===== src/rtl/edge_arb_pkg.sv =====
// Shared types and helpers for edge_event_arbiter: FSM states, size limits, round-robin pick.
package edge_arb_pkg;

  typedef enum logic {
    ST_IDLE,
    ST_HOLD
  } arb_state_t;

  localparam int MAX_CH    = 16;
  localparam int MAX_SRC   = 2 * MAX_CH;
  localparam int SRC_IDX_W = $clog2(MAX_SRC);

  // First requesting source after 'last', wrapping at n_src-1 -> 0; 'last' itself is checked last.
  function automatic int rr_next_grant(input logic [MAX_SRC-1:0] req, input int last,
                                       input int n_src);
    int  pick;
    int  idx;
    logic found;
    pick  = 0;
    found = 1'b0;
    for (int k = 1; k <= MAX_SRC; k++) begin
      idx = (last + k) % n_src;
      if (!found && (k <= n_src) && req[idx[SRC_IDX_W-1:0]]) begin
        pick  = idx;
        found = 1'b1;
      end
    end
    return pick;
  endfunction

endpackage


===== src/rtl/edge_tick_cell.sv =====
// One level channel: delay register plus rise/fall decode, combinational from the current level.
module edge_tick_cell (
  input  logic clk,
  input  logic reset,
  input  logic level,
  output logic rise,
  output logic fall
);

  logic delay_q;

  always_ff @(posedge clk or negedge reset) begin
    if (!reset) delay_q <= 1'b0;
    else        delay_q <= level;
  end

  assign rise = level & ~delay_q;
  assign fall = ~level & delay_q;

endmodule


===== src/rtl/edge_event_arbiter.sv =====
// Round-robin edge-event scheduler; pending -> evt_valid in one cycle, one event/clk, holds under ~evt_ready.
// EDGE_ARB_FALL_EN adds falling-edge sources (ch0-rise, ch0-fall, ch1-rise, ...).
module edge_event_arbiter
  import edge_arb_pkg::*;
#(
  parameter  int N_CH = 4,
  localparam int CH_W = $clog2(N_CH)
) (
  input  logic            clk,
  input  logic            reset,
  input  logic [N_CH-1:0] level,
  input  logic [N_CH-1:0] ch_en,
  input  logic            clr_overrun,
  output logic            evt_valid,
  input  logic            evt_ready,
  output logic [CH_W-1:0] evt_ch,
  output logic            evt_fall,
  output logic [N_CH-1:0] pending,
  output logic [N_CH-1:0] overrun
);

`ifdef EDGE_ARB_FALL_EN
  localparam int N_SRC = 2 * N_CH;
`else
  localparam int N_SRC = N_CH;
`endif
  localparam int SW = $clog2(N_SRC);

  logic [N_CH-1:0]  rise, fall;
  logic [N_SRC-1:0] src_edge, src_en;
  logic [N_SRC-1:0] pend_q, pend_nxt, ovr_q, ovr_nxt;
  logic [N_SRC-1:0] req, load_vec;
  logic [SW-1:0]    win_src, last_grant;
  logic             any_req, load;
  arb_state_t       state, state_nxt;

  for (genvar c = 0; c < N_CH; c++) begin : g_cell
    edge_tick_cell u_cell (
      .clk  (clk),
      .reset(reset),
      .level(level[c]),
      .rise (rise[c]),
      .fall (fall[c])
    );
  end

`ifdef EDGE_ARB_FALL_EN
  logic fall_q;

  always_comb begin
    src_edge = '0;
    src_en   = '0;
    pending  = '0;
    overrun  = '0;
    for (int c = 0; c < N_CH; c++) begin
      src_edge[2*c]   = rise[c];
      src_edge[2*c+1] = fall[c];
      src_en[2*c]     = ch_en[c];
      src_en[2*c+1]   = ch_en[c];
      pending[c]      = pend_q[2*c] | pend_q[2*c+1];
      overrun[c]      = ovr_q[2*c] | ovr_q[2*c+1];
    end
  end

  assign evt_fall = fall_q;
`else
  logic unused_fall;

  assign src_edge    = rise;
  assign src_en      = ch_en;
  assign pending     = pend_q;
  assign overrun     = ovr_q;
  assign evt_fall    = 1'b0;
  assign unused_fall = ^fall;
`endif

  assign req      = pend_q & src_en;
  assign any_req  = |req;
  assign win_src  = SW'(rr_next_grant(MAX_SRC'(req), int'(last_grant), N_SRC));
  assign load_vec = load ? (N_SRC'(1) << win_src) : '0;

  // A fresh edge on the source being loaded re-arms it; overrun only when the old event is still waiting.
  assign pend_nxt = src_en & (src_edge | (pend_q & ~load_vec));
  assign ovr_nxt  = (ovr_q & {N_SRC{~clr_overrun}}) | (src_en & src_edge & pend_q & ~load_vec);

  always_comb begin
    state_nxt = state;
    load      = 1'b0;
    case (state)
      ST_IDLE: begin
        if (any_req) begin
          load      = 1'b1;
          state_nxt = ST_HOLD;
        end
      end
      ST_HOLD: begin
        if (evt_ready) begin
          if (any_req) load = 1'b1;
          else         state_nxt = ST_IDLE;
        end
      end
      default: state_nxt = ST_IDLE;
    endcase
  end

  assign evt_valid = (state == ST_HOLD);

  always_ff @(posedge clk or negedge reset) begin
    if (!reset) begin
      state      <= ST_IDLE;
      pend_q     <= '0;
      ovr_q      <= '0;
      last_grant <= SW'(N_SRC - 1);
      evt_ch     <= '0;
`ifdef EDGE_ARB_FALL_EN
      fall_q     <= 1'b0;
`endif
    end else begin
      state  <= state_nxt;
      pend_q <= pend_nxt;
      ovr_q  <= ovr_nxt;
      if (load) begin
        last_grant <= win_src;
`ifdef EDGE_ARB_FALL_EN
        evt_ch     <= win_src[SW-1:1];
        fall_q     <= win_src[0];
`else
        evt_ch     <= win_src;
`endif
      end
    end
  end

endmodule


===== config.mk =====
export PLATFORM = ihp-sg13g2
export DESIGN_NAME = edge_event_arbiter
export DESIGN_NICKNAME = d
export VERILOG_FILES = /design/src/rtl/edge_arb_pkg.sv /design/src/rtl/edge_tick_cell.sv /design/src/rtl/edge_event_arbiter.sv
export SDC_FILE = /design/constraint.sdc
export NUM_CORES = 1
export LEC_CHECK = 0
export ABC_CLOCK_PERIOD_IN_PS = 2100
export BUFFER_PORTS_ARGS = -buffer_cell sg13g2_buf_1
export CAP_MARGIN = 20
export CORE_AREA = 20 20 83 86
export DETAILED_ROUTE_END_ITERATION = 6
export DIE_AREA = 0 0 103 106
export GPL_TIMING_DRIVEN = 0
export HOLD_SLACK_MARGIN = 0.15
export PLACE_DENSITY = 0.66
export SLEW_MARGIN = 20
export SYNTH_ARGS = -nofsm -noshare
export SYNTH_HDL_FRONTEND = slang
export SYNTH_SLANG_ARGS = --single-unit

===== constraint.sdc =====
create_clock -name clk -period 2.1 [get_ports clk]
set_clock_uncertainty 0.1 [all_clocks]
set_input_delay 0.105 -clock clk [delete_from_list [all_inputs] [get_ports clk]]
set_output_delay 0.105 -clock clk [all_outputs]
set_load 0.05 [all_outputs]

======== Yosys cells after proc, flatten, opt, wreduce, memory -nomap -nowiden ========
Index checks and enable logic that the tools add are counted.
word-level totals
  ROM bits ................................ 0
  bits in latches ......................... 0
  output and inout bits ................... 12
  word-level logic and storage cells ...... 74
  memories kept ........................... 0
  flip-flop bits (word level) ............. 17
  bits in writable memories ............... 0
cells by class
  bitwise gates (word level) .............. 24
  add/sub/neg operators ................... 4
  divide/modulo/power cells ............... 0
  order comparisons ....................... 4
  muxes and demuxes ....................... 21
  multipliers ............................. 0
  reduce and logical (&&, ||, !) cells .... 11
  equal/unequal tests ..................... 0
  shift-type cells ........................ 1
operator list
  operator               count
  $and A4 B4 Y4          7
  $lt A5 B6 Y1 const B   4
  $bmux W1 S3            4
  $mux W1                10
  $mux W2                4
  $or A4 B4 Y4           2
  $reduce_or A2 Y1       4
  $not A1 Y1             6
  $add A2 B1 Y2 const B  2
  $add A2 B2 Y2 const B  2
  $and A1 B1 Y1          4
  $and A1 B1 Y1 const A  4
  $mux W4                1
  $not A4 Y4             1
  $pmux W1 S2            2
  $reduce_or A4 Y1       1
  $shl A1 B2 Y4 const A  1
  $logic_and A1 B1 Y1    3
  $logic_not A1 Y1       3

======== Longest topological paths before layout ========
Gate-level depths: netlist of run 1.
  word-level depth ........................ 21
  depth in mapped cells ................... 5

======== Modules after synthesis ========
A second synthesis of run 1 with hierarchy kept.
unflattened totals
  cell total of the unflattened synthesis .. 93
  area, all modules ....................... 1,562.0 um^2
modules (own cells, without submodules)
  module              times used  sequential area each (um^2)  area each (um^2)  cells each
  edge_event_arbiter  1           636.9                        1,293.5           81
  edge_tick_cell      4           49.0                         67.1              3

======== Worst setup path after synthesis of run 1 ========
No wires, ideal clock.
  path type ............................... register to register
  start point ............................. reg pend_q[3], in the netlist pending[3]
  end point ............................... reg ovr_q[2], in the netlist overrun[2]
  cell stages (with the launch flop) ...... 6
  path buffers ............................ 0
  path slack .............................. 0.883 ns
  clock period less this slack ............ 1.217 ns
  data arrival time ....................... 0.995 ns
  data required time ...................... 1.878 ns
  library setup time ...................... 0.122 ns
  path through ............................ dfrbpq_1 > and2_2 > nand2_1 > a221oi_1 > a21o_1 > o21ai_1
between the ends
  longest elaborated chain between the ends .. 18
ends and longest elaborated chain
  item                           RTL line                   source
  start: declaration             edge_event_arbiter.sv:31   logic [N_SRC-1:0] pend_q, pend_nxt, ovr_q, ovr_nxt;
  start signal: assignment       edge_event_arbiter.sv:120  pend_q <= pend_nxt;
  $and A4 B4 Y4 *                edge_event_arbiter.sv:77   assign req = pend_q & src_en;
  $bmux W1 S3                    edge_arb_pkg.sv:23         if (!found && (k <= n_src) && req[idx[SRC_IDX_W-1:0]]) begin
  $mux W1 (not written as such)  edge_arb_pkg.sv:23
  $mux W1                        edge_arb_pkg.sv:23
  $logic_not A1 Y1               edge_arb_pkg.sv:23
  $logic_and A1 B1 Y1            edge_arb_pkg.sv:23
  $mux W1                        edge_arb_pkg.sv:23
  $logic_not A1 Y1               edge_arb_pkg.sv:23
  [... 3 more ...]               n/a
  $logic_and A1 B1 Y1            edge_arb_pkg.sv:23
  $mux W2                        edge_arb_pkg.sv:23
  $shl A1 B2 Y4                  edge_event_arbiter.sv:80   assign load_vec = load ? (N_SRC'(1) << win_src) : '0;
  $mux W4 *                      edge_event_arbiter.sv:80
  $not A4 Y4 *                   edge_event_arbiter.sv:84   assign ovr_nxt = (ovr_q & {N_SRC{~clr_overrun}}) | (src_en & src_edge & pend_q & ~load_vec);
  $and A4 B4 Y4 *                edge_event_arbiter.sv:84
  $or A4 B4 Y4 *                 edge_event_arbiter.sv:84
  via ovr_nxt[2]                 edge_event_arbiter.sv:31
  end signal: assignment         edge_event_arbiter.sv:121  ovr_q <= ovr_nxt;
  end: declaration               edge_event_arbiter.sv:31
Mark *: on every way through the listed nets, which the timed path passes. The rest lies on a longest branch. The select of a mux whose other input is x is not followed.
A chain may end at the register's enable or synchronous reset.

======== Worst setup path in the final report of run 1 ========
  start point ............................. in ch_en[3]
  end point ............................... reg ovr_q[3], in the netlist overrun[3]
between the ends
  longest elaborated chain between the ends .. 18
ends and longest elaborated chain
  item                           RTL line                  source
  start: declaration             edge_event_arbiter.sv:12  input logic [N_CH-1:0] ch_en,
  $and A4 B4 Y4                  edge_event_arbiter.sv:77
  $bmux W1 S3                    edge_arb_pkg.sv:23
  $mux W1 (not written as such)  edge_arb_pkg.sv:23
  $mux W1                        edge_arb_pkg.sv:23
  $logic_not A1 Y1               edge_arb_pkg.sv:23
  $logic_and A1 B1 Y1            edge_arb_pkg.sv:23
  $mux W1                        edge_arb_pkg.sv:23
  $logic_not A1 Y1               edge_arb_pkg.sv:23
  [... 3 more ...]               n/a
  $logic_and A1 B1 Y1            edge_arb_pkg.sv:23
  $mux W2                        edge_arb_pkg.sv:23
  $shl A1 B2 Y4                  edge_event_arbiter.sv:80
  $mux W4                        edge_event_arbiter.sv:80
  $not A4 Y4                     edge_event_arbiter.sv:84
  $and A4 B4 Y4 *                edge_event_arbiter.sv:84
  $or A4 B4 Y4 *                 edge_event_arbiter.sv:84
  via ovr_nxt[3]                 edge_event_arbiter.sv:31
Marks and branches as above.

==> flow_summary.yaml, run 1 <==
cts:
  htreeDepth: 2
  clkTransAtPathRegs_ns: 0.06
  cts_buffers: 5
  cts_tree: "built"
  cts_setup_buffers: 0
  clock_sinks: 17
  clock_path_buffers: 2
  clock_latency_ns: 0.19
  cts_root_buf: "buf_2"
timing:
  relSlewSlack_pct: 89.62
  rsz0062_at_grt: "no"
  drv_slew: 0
  setup_violations: 0
  max_freq_mhz: 757.6
  period_minus_slack_ns: 1.320
  drv_fanout: 0
  fin_setup_tns_ns: 0
  min_period_over_period_pct: 62.85
  hold_viol: 0
  tightest_slew_ns: 0.2603
logic_synthesis:
  netlist_top_cells_area: "dfrbpq_1 58%, o21ai_1 6.3%, nand2b_1 5.0%"
  synth_top_area_share_pct: 57.74
  seq_area_frac_synth_pct: 57.74
  ys_warn_count: 1
  syn_nets: 93
  synth_cells: 81
  syn_area_per_cell_um2: 17.81
  synthesis.area_mm2: 0.001442
  ys_types: 22
  yosysTopAreaCell: "dfrbpq_1"
  synth_seq_cells: 17
routing:
  firstDrtPassIters: 4
  num_vias: 724
  avgViaCountPerCell: 5.839
  drt_iter0_drc: 52
  drcViolationCount: 0
  wl_metal4_um: 47
  wl_per_cell_um: 23.03
  ant_nets: 0
  dr_wl_metal3_um: 1093
  wl_metal2_um: 1715
  route.final.wire_length_um: 2856
place:
  place_hpwl_um: 2198
  gp_congestion: 0.4733
  io_buffers: 22
critical_path:
  cp-end-kind: "flop"
  startpoint: "ch_en[3]"
  rr_startpoint: "last_grant[1]$_DFFE_PN1P_"
  arrival_ns: 1.30
  worst_setup_path_start_kind: "input pin"
  cp.required_ns: 2.08
  reg2regPathDepth: 5
  worstPathMaxFanout: 4
  crit_type: "in2reg"
power:
  p_per_area_mw_per_mm2: 426.5
  p_leak_uw: 0.1292
  peakVddDrop_mv: 2.255
floorplanning:
  die_w_um: 103
  start_util_pct: 38.22
  coreArea_mm2: 0.003774
  die-area_mm2: 0.01092
  tap_cells: 0
  rows: 16
  io_pins: 24
  die_y_um: 106
global_routing:
  grt_overflow: 0
  top_usage_layer: "Metal2"
  antenna_found_initial: 0
  metal2_usage_pct: 11.03
  grt.total_usage_pct: 3.930
  grt_util_metal4_pct: 0
  first_global_vias: 758
  grt_max_degree: 9
  grtUsagemetal3_pct: 5.530
  grt_pass1_wl_um: 4507
layout:
  fillers: 224
  nets: 135
  postLayoutCoreUtil_pct: 49.23
  drive_gt1_share_pct: 6.452
  final_common_cell: "buf_1"
  final_cell_mix: "25 x buf_1, 17 x dfrbpq_1, 11 x dlygate4sd3_1"
  syn_to_final_growth_pct: 28.81
  antennaDiodeCount: 0
hold_path:
  min_from: "overrun[1]$_DFF_PN0_"
  hp-class: "reg2reg"
  hold_depth: 2
run_status:
  status: "complete, no violations"
job:
  cap_violations: 0
## layer usage
metal / share of wire, % / vias up
Metal5: 0 / -
Metal4: 1.6 / 0
Metal3: 38 / 8
Metal2: 60 / 337
Metal1: - / 379
## power by group
| part | switching, µW | internal, µW |
|---|---|---|
| Sequential | 21.9 | 487 |
| Clock | 76.5 | 51.6 |
| Combinational | 97.5 | 58.1 |
## Yosys cell counts, drive strengths merged
master / count
dfrbpq: 17
inv: 3
or3: 1
nor3: 3
and4: 1
mux2: 1
nor2: 4
a21oi: 4
buf: 1
nand3: 1
nand2b: 8
a22oi: 1
a221oi: 4
a21o: 4
nor2b: 4
tielo: 1
o21ai: 10
and2: 4
nand2: 9
## final timing paths
check                                         to  slack [ns]
max                         overrun[3]$_DFF_PN0_        0.78
min                         overrun[1]$_DFF_PN0_        0.19
max reg2reg                 overrun[3]$_DFF_PN0_        0.92
min reg2reg                 overrun[1]$_DFF_PN0_        0.19
max in group asynchronous  evt_ch[1]$_DFFE_PN0P_        0.97
min in group asynchronous   overrun[2]$_DFF_PN0_        0.38
## cell families after synthesis
group / Yosys count / share of synthesized area (%)
and+or+nand+nor: 35 / 21.38
AOI/OAI and AO/OA: 23 / 17.48
buffers and inverters: 4 / 1.635
muxes: 1 / 1.258
other: 1 / 0.5032
DFF: 17 / 57.74
## final cells by class
| class | instances | area [µm²] | share of cell area [%] |
|---|---|---|---|
| clock buffers | 5 | 45.36 | 2.441 |
| clock inverters | 3 | 16.33 | 0.8789 |
| plain buffers | 1 | 7.258 | 0.3906 |
| tie cells | 1 | 7.258 | 0.3906 |
| repair buffers | 35 | 353.8 | 19.04 |
| inverters | 3 | 16.33 | 0.8789 |
| flip-flops and latches | 17 | 832.8 | 44.82 |
| multi-input cells | 59 | 578.8 | 31.15 |
## through the flow
stage / power (µW) / instance area [µm²] / cells / hold slack, ns / setup WS, ns
finish: 792.4 / 1858 / 124 / 0.1918 / 0.7801
CTS: 796.7 / 1858 / 124 / 0.1970 / 0.7946
global placement: 654.3 / 1602 / 103 / 0.1013 / 0.9270
detailed placement: 658.5 / 1617 / 105 / 0.1036 / 0.9319
floorplan: 616.1 / 1442 / 81 / 0.03723 / 0.8833
global route: 826.8 / 1858 / 124 / 0.2128 / 0.7137
## registers in the layout, indices dropped and copies added, names as in the netlist
signal and cells:
pending 4, g_cell.u_cell.delay_q 4, overrun 4, evt_ch 2, last_grant 2, evt_valid 1
## worst max-delay path, stage by stage
cell and delay, ns:
dlygate4sd3_1 0.35, buf_1 0.11, and2_2 0.14, nand2_1 0.08, a221oi_1 0.26, a21o_1 0.19, o21ai_1 0.06
## what timing repair did
| item | in CTS | in global routing |
|---|---|---|
| endpoints found under the hold margin | 15 | 0 |
| setup endpoints to repair | 0 | 0 |
| hold buffers | 11 | 0 |
| resized for setup | 0 | 0 |
Note: power is estimated with default switching activity, not from simulation.
==> run 2: changes to the inputs <==
--- a/config.mk
+++ b/config.mk
@@ -5,7 +5,7 @@
 export SDC_FILE = /design/constraint.sdc
 export NUM_CORES = 1
 export LEC_CHECK = 0
-export ABC_CLOCK_PERIOD_IN_PS = 2100
+export ABC_CLOCK_PERIOD_IN_PS = 1200
 export BUFFER_PORTS_ARGS = -buffer_cell sg13g2_buf_1
 export CAP_MARGIN = 20
 export CORE_AREA = 20 20 83 86
@@ -13,7 +13,7 @@
 export DIE_AREA = 0 0 103 106
 export GPL_TIMING_DRIVEN = 0
 export HOLD_SLACK_MARGIN = 0.15
-export PLACE_DENSITY = 0.66
+export PLACE_DENSITY = 0.68
 export SLEW_MARGIN = 20
 export SYNTH_ARGS = -nofsm -noshare
 export SYNTH_HDL_FRONTEND = slang
==> constraint.sdc (replaced) <==
create_clock -name clk -period 1.2 [get_ports clk]
set_clock_uncertainty 0.1 [all_clocks]
set_input_delay 0.06 -clock clk [delete_from_list [all_inputs] [get_ports clk]]
set_output_delay 0.06 -clock clk [all_outputs]
set_load 0.05 [all_outputs]
==> run 2 against run 1 <==
Net effect: clock power is 72% higher; cell count increased by 4.8%; critical path depth stayed put; worst setup slack lost 0.74 ns; highest routed layer unchanged; combinational power rose by 83%; non-clock buffer count rose by 6; count of clock-buffer cells in the layout stayed put; register-to-register slack lost 0.86 ns; sequential power up 76%; flip-flop and latch count unchanged; largest power group unchanged.
==> flow_summary.yaml, run 2 (synthesized netlist as in run 1, its figures left out) <==
global_routing:
  grt_pass1_wl_um: 4536
  grt.total_usage_pct: 4.036
  grt_max_degree: 9
  first_global_vias: 753
  antenna_found_initial: 0
  grt_overflow: 0
routing:
  avgViaCountPerCell: 5.577
  route.final.wire_length_um: 2937
  wl_per_cell_um: 22.59
  firstDrtPassIters: 4
  ant_nets: 0
  drcViolationCount: 0
  num_vias: 725
  drt_iter0_drc: 48
power:
  peakVddDrop_mv: 4.096
  seq_power_share_pct: 63.9
  comb_power_share_pct: 20.4
  p_leak_uw: 0.1237
  p_per_area_mw_per_mm2: 719.6
  internal-power_uw: 1058
  netSwitchingPower_uw: 341.5
  p_sw_share_pct: 24.40
  p_clk_share_pct: 15.7
floorplanning:
  tap_cells: 0
  io_pins: 24
  rows: 16
  coreArea_mm2: 0.003774
  start_util_pct: 38.22
  die_y_um: 106
  die_w_um: 103
  die-area_mm2: 0.01092
cts:
  clock_sinks: 17
  clock_latency_ns: 0.19
  clkTransAtPathRegs_ns: 0.05
  htreeDepth: 2
  cts_root_buf: "buf_2"
  cts_tree: "built"
  clock_path_buffers: 2
  cts_buffers: 5
critical_path:
  cp-endpoint: "overrun[3]$_DFF_PN0_"
  crit_type: "in2reg"
  r2r-end: "overrun[3]$_DFF_PN0_"
  cp-end-kind: "flop"
  cp.required_ns: 1.16
  worstPathMaxFanout: 5
  ff2ff_setup_slack_ns: 0.06
  arrival_ns: 1.12
  worst_setup_path_start_kind: "input pin"
  rr_startpoint: "pending[2]$_DFF_PN0_"
  reg2regPathDepth: 5
  startpoint: "ch_en[1]"
hold_path:
  hp-class: "reg2reg"
layout:
  syn_to_final_growth_pct: 34.84
  fin_area_mm2: 0.001945
  nets: 141
  final_cell_mix: "27 x buf_1, 15 x dfrbpq_1, 14 x dlygate4sd3_1"
  fillers: 229
  final_common_cell: "buf_1"
  antennaDiodeCount: 0
  drive_gt1_share_pct: 10.77
place:
  place_hpwl_um: 2148
  pre_cts_ws_ns: 0.003340
  io_buffers: 22
  placed_area_mm2: 0.001618
  gp_congestion: 0.5193
timing:
  max_freq_mhz: 862.7
  relSlewSlack_pct: 90.37
  hold-worst-slack_ns: 0.2002
  period_minus_slack_ns: 1.159
  drv_fanout: 0
  setup_violations: 0
  fin_ws_ns: 0.04083
  fin_setup_tns_ns: 0
  rsz0062_at_grt: "yes"
  tightest_slew_ns: 0.2414
  drv_slew: 0
  min_period_over_period_pct: 96.60
  hold_viol: 0
run_status:
  status: "complete, no violations"
job:
  cap_violations: 0
-- run 2: cell count changes in the layout (fill, tap and decap cells not counted), sizes merged --
cell,previous run,this run
buf,30,33
dlygate4sd3,11,14
-- run 2: per-stage QoR --
| step | util, % | instances | total power (µW) |
|---|---|---|---|
| 6_report | 51.54 | 130 | 1400 |
| 2_1_floorplan | - | 81 | 1079 |
| 4_1_cts | 50.96 | 129 | 1403 |
| 3_5_place_dp | 42.88 | 105 | 1151 |
| 3_3_place_gp | 42.50 | 103 | 1146 |
| 5_1_grt | 51.54 | 130 | 1465 |
-- run 2: cell type report --
cell class	instances	area (µm²)	area share (%)
multi-input cells	59	589.7	30.32
clock inverters	3	16.33	0.8396
clock buffers	5	45.36	2.332
inverters	3	16.33	0.8396
plain buffers	1	7.258	0.3731
tie cells	1	7.258	0.3731
repair buffers	41	426.4	21.92
flip-flops and latches	17	836.4	43.00
-- run 2: how the worst min path moves through the flow --
stage / to / cells past startpoint / slack (ns) / start
global route: g_cell[1].u_cell.delay_q$_DFF_PN0_ / 2 / 0.20 / level[1]
floorplan: g_cell[0].u_cell.delay_q$_DFF_PN0_ / 0 / -0.008 / level[0]
global placement: g_cell[1].u_cell.delay_q$_DFF_PN0_ / 1 / 0.06 / level[1]
finish: overrun[3]$_DFF_PN0_ / 2 / 0.20 / overrun[3]$_DFF_PN0_
detailed placement: g_cell[1].u_cell.delay_q$_DFF_PN0_ / 1 / 0.06 / level[1]
CTS: overrun[3]$_DFF_PN0_ / 2 / 0.21 / overrun[3]$_DFF_PN0_
-- run 2: what timing repair did --
action,in CTS,in global routing
resized for setup,0,4
endpoints found under the hold margin,15,0
pin swaps,1,1
setup buffers,2,1
hold buffers,14,0
setup endpoints to repair,2,9
-- run 2: worst max-delay path: stages --
cell	delay (ns)
buf_1	0.06
dlygate4sd3_1	0.40
nand2_1	0.07
a221oi_1	0.05
or3_1	0.23
a21o_1	0.16
o21ai_1	0.09
-- run 2: per-layer routing --
| layer | global-route usage [%] | up-vias | wire length [µm] |
|---|---|---|---|
| Metal1 | - | 393 | - |
| Metal2 | 9.609 | 315 | 1404 |
| Metal3 | 6.912 | 17 | 1423 |
| Metal4 | 0 | 0 | 110 |
| Metal5 | 0 | - | 0 |
-- run 2: power by group through the flow --
stage / combinational (µW) / sequential, µW / clock [µW]
finish: 285 / 895 / 220
global route: 307 / 900 / 257
CTS: 280 / 891 / 232
detailed placement: 249 / 902 / 0
global placement: 246 / 900 / 0
floorplan: 111 / 968 / 0
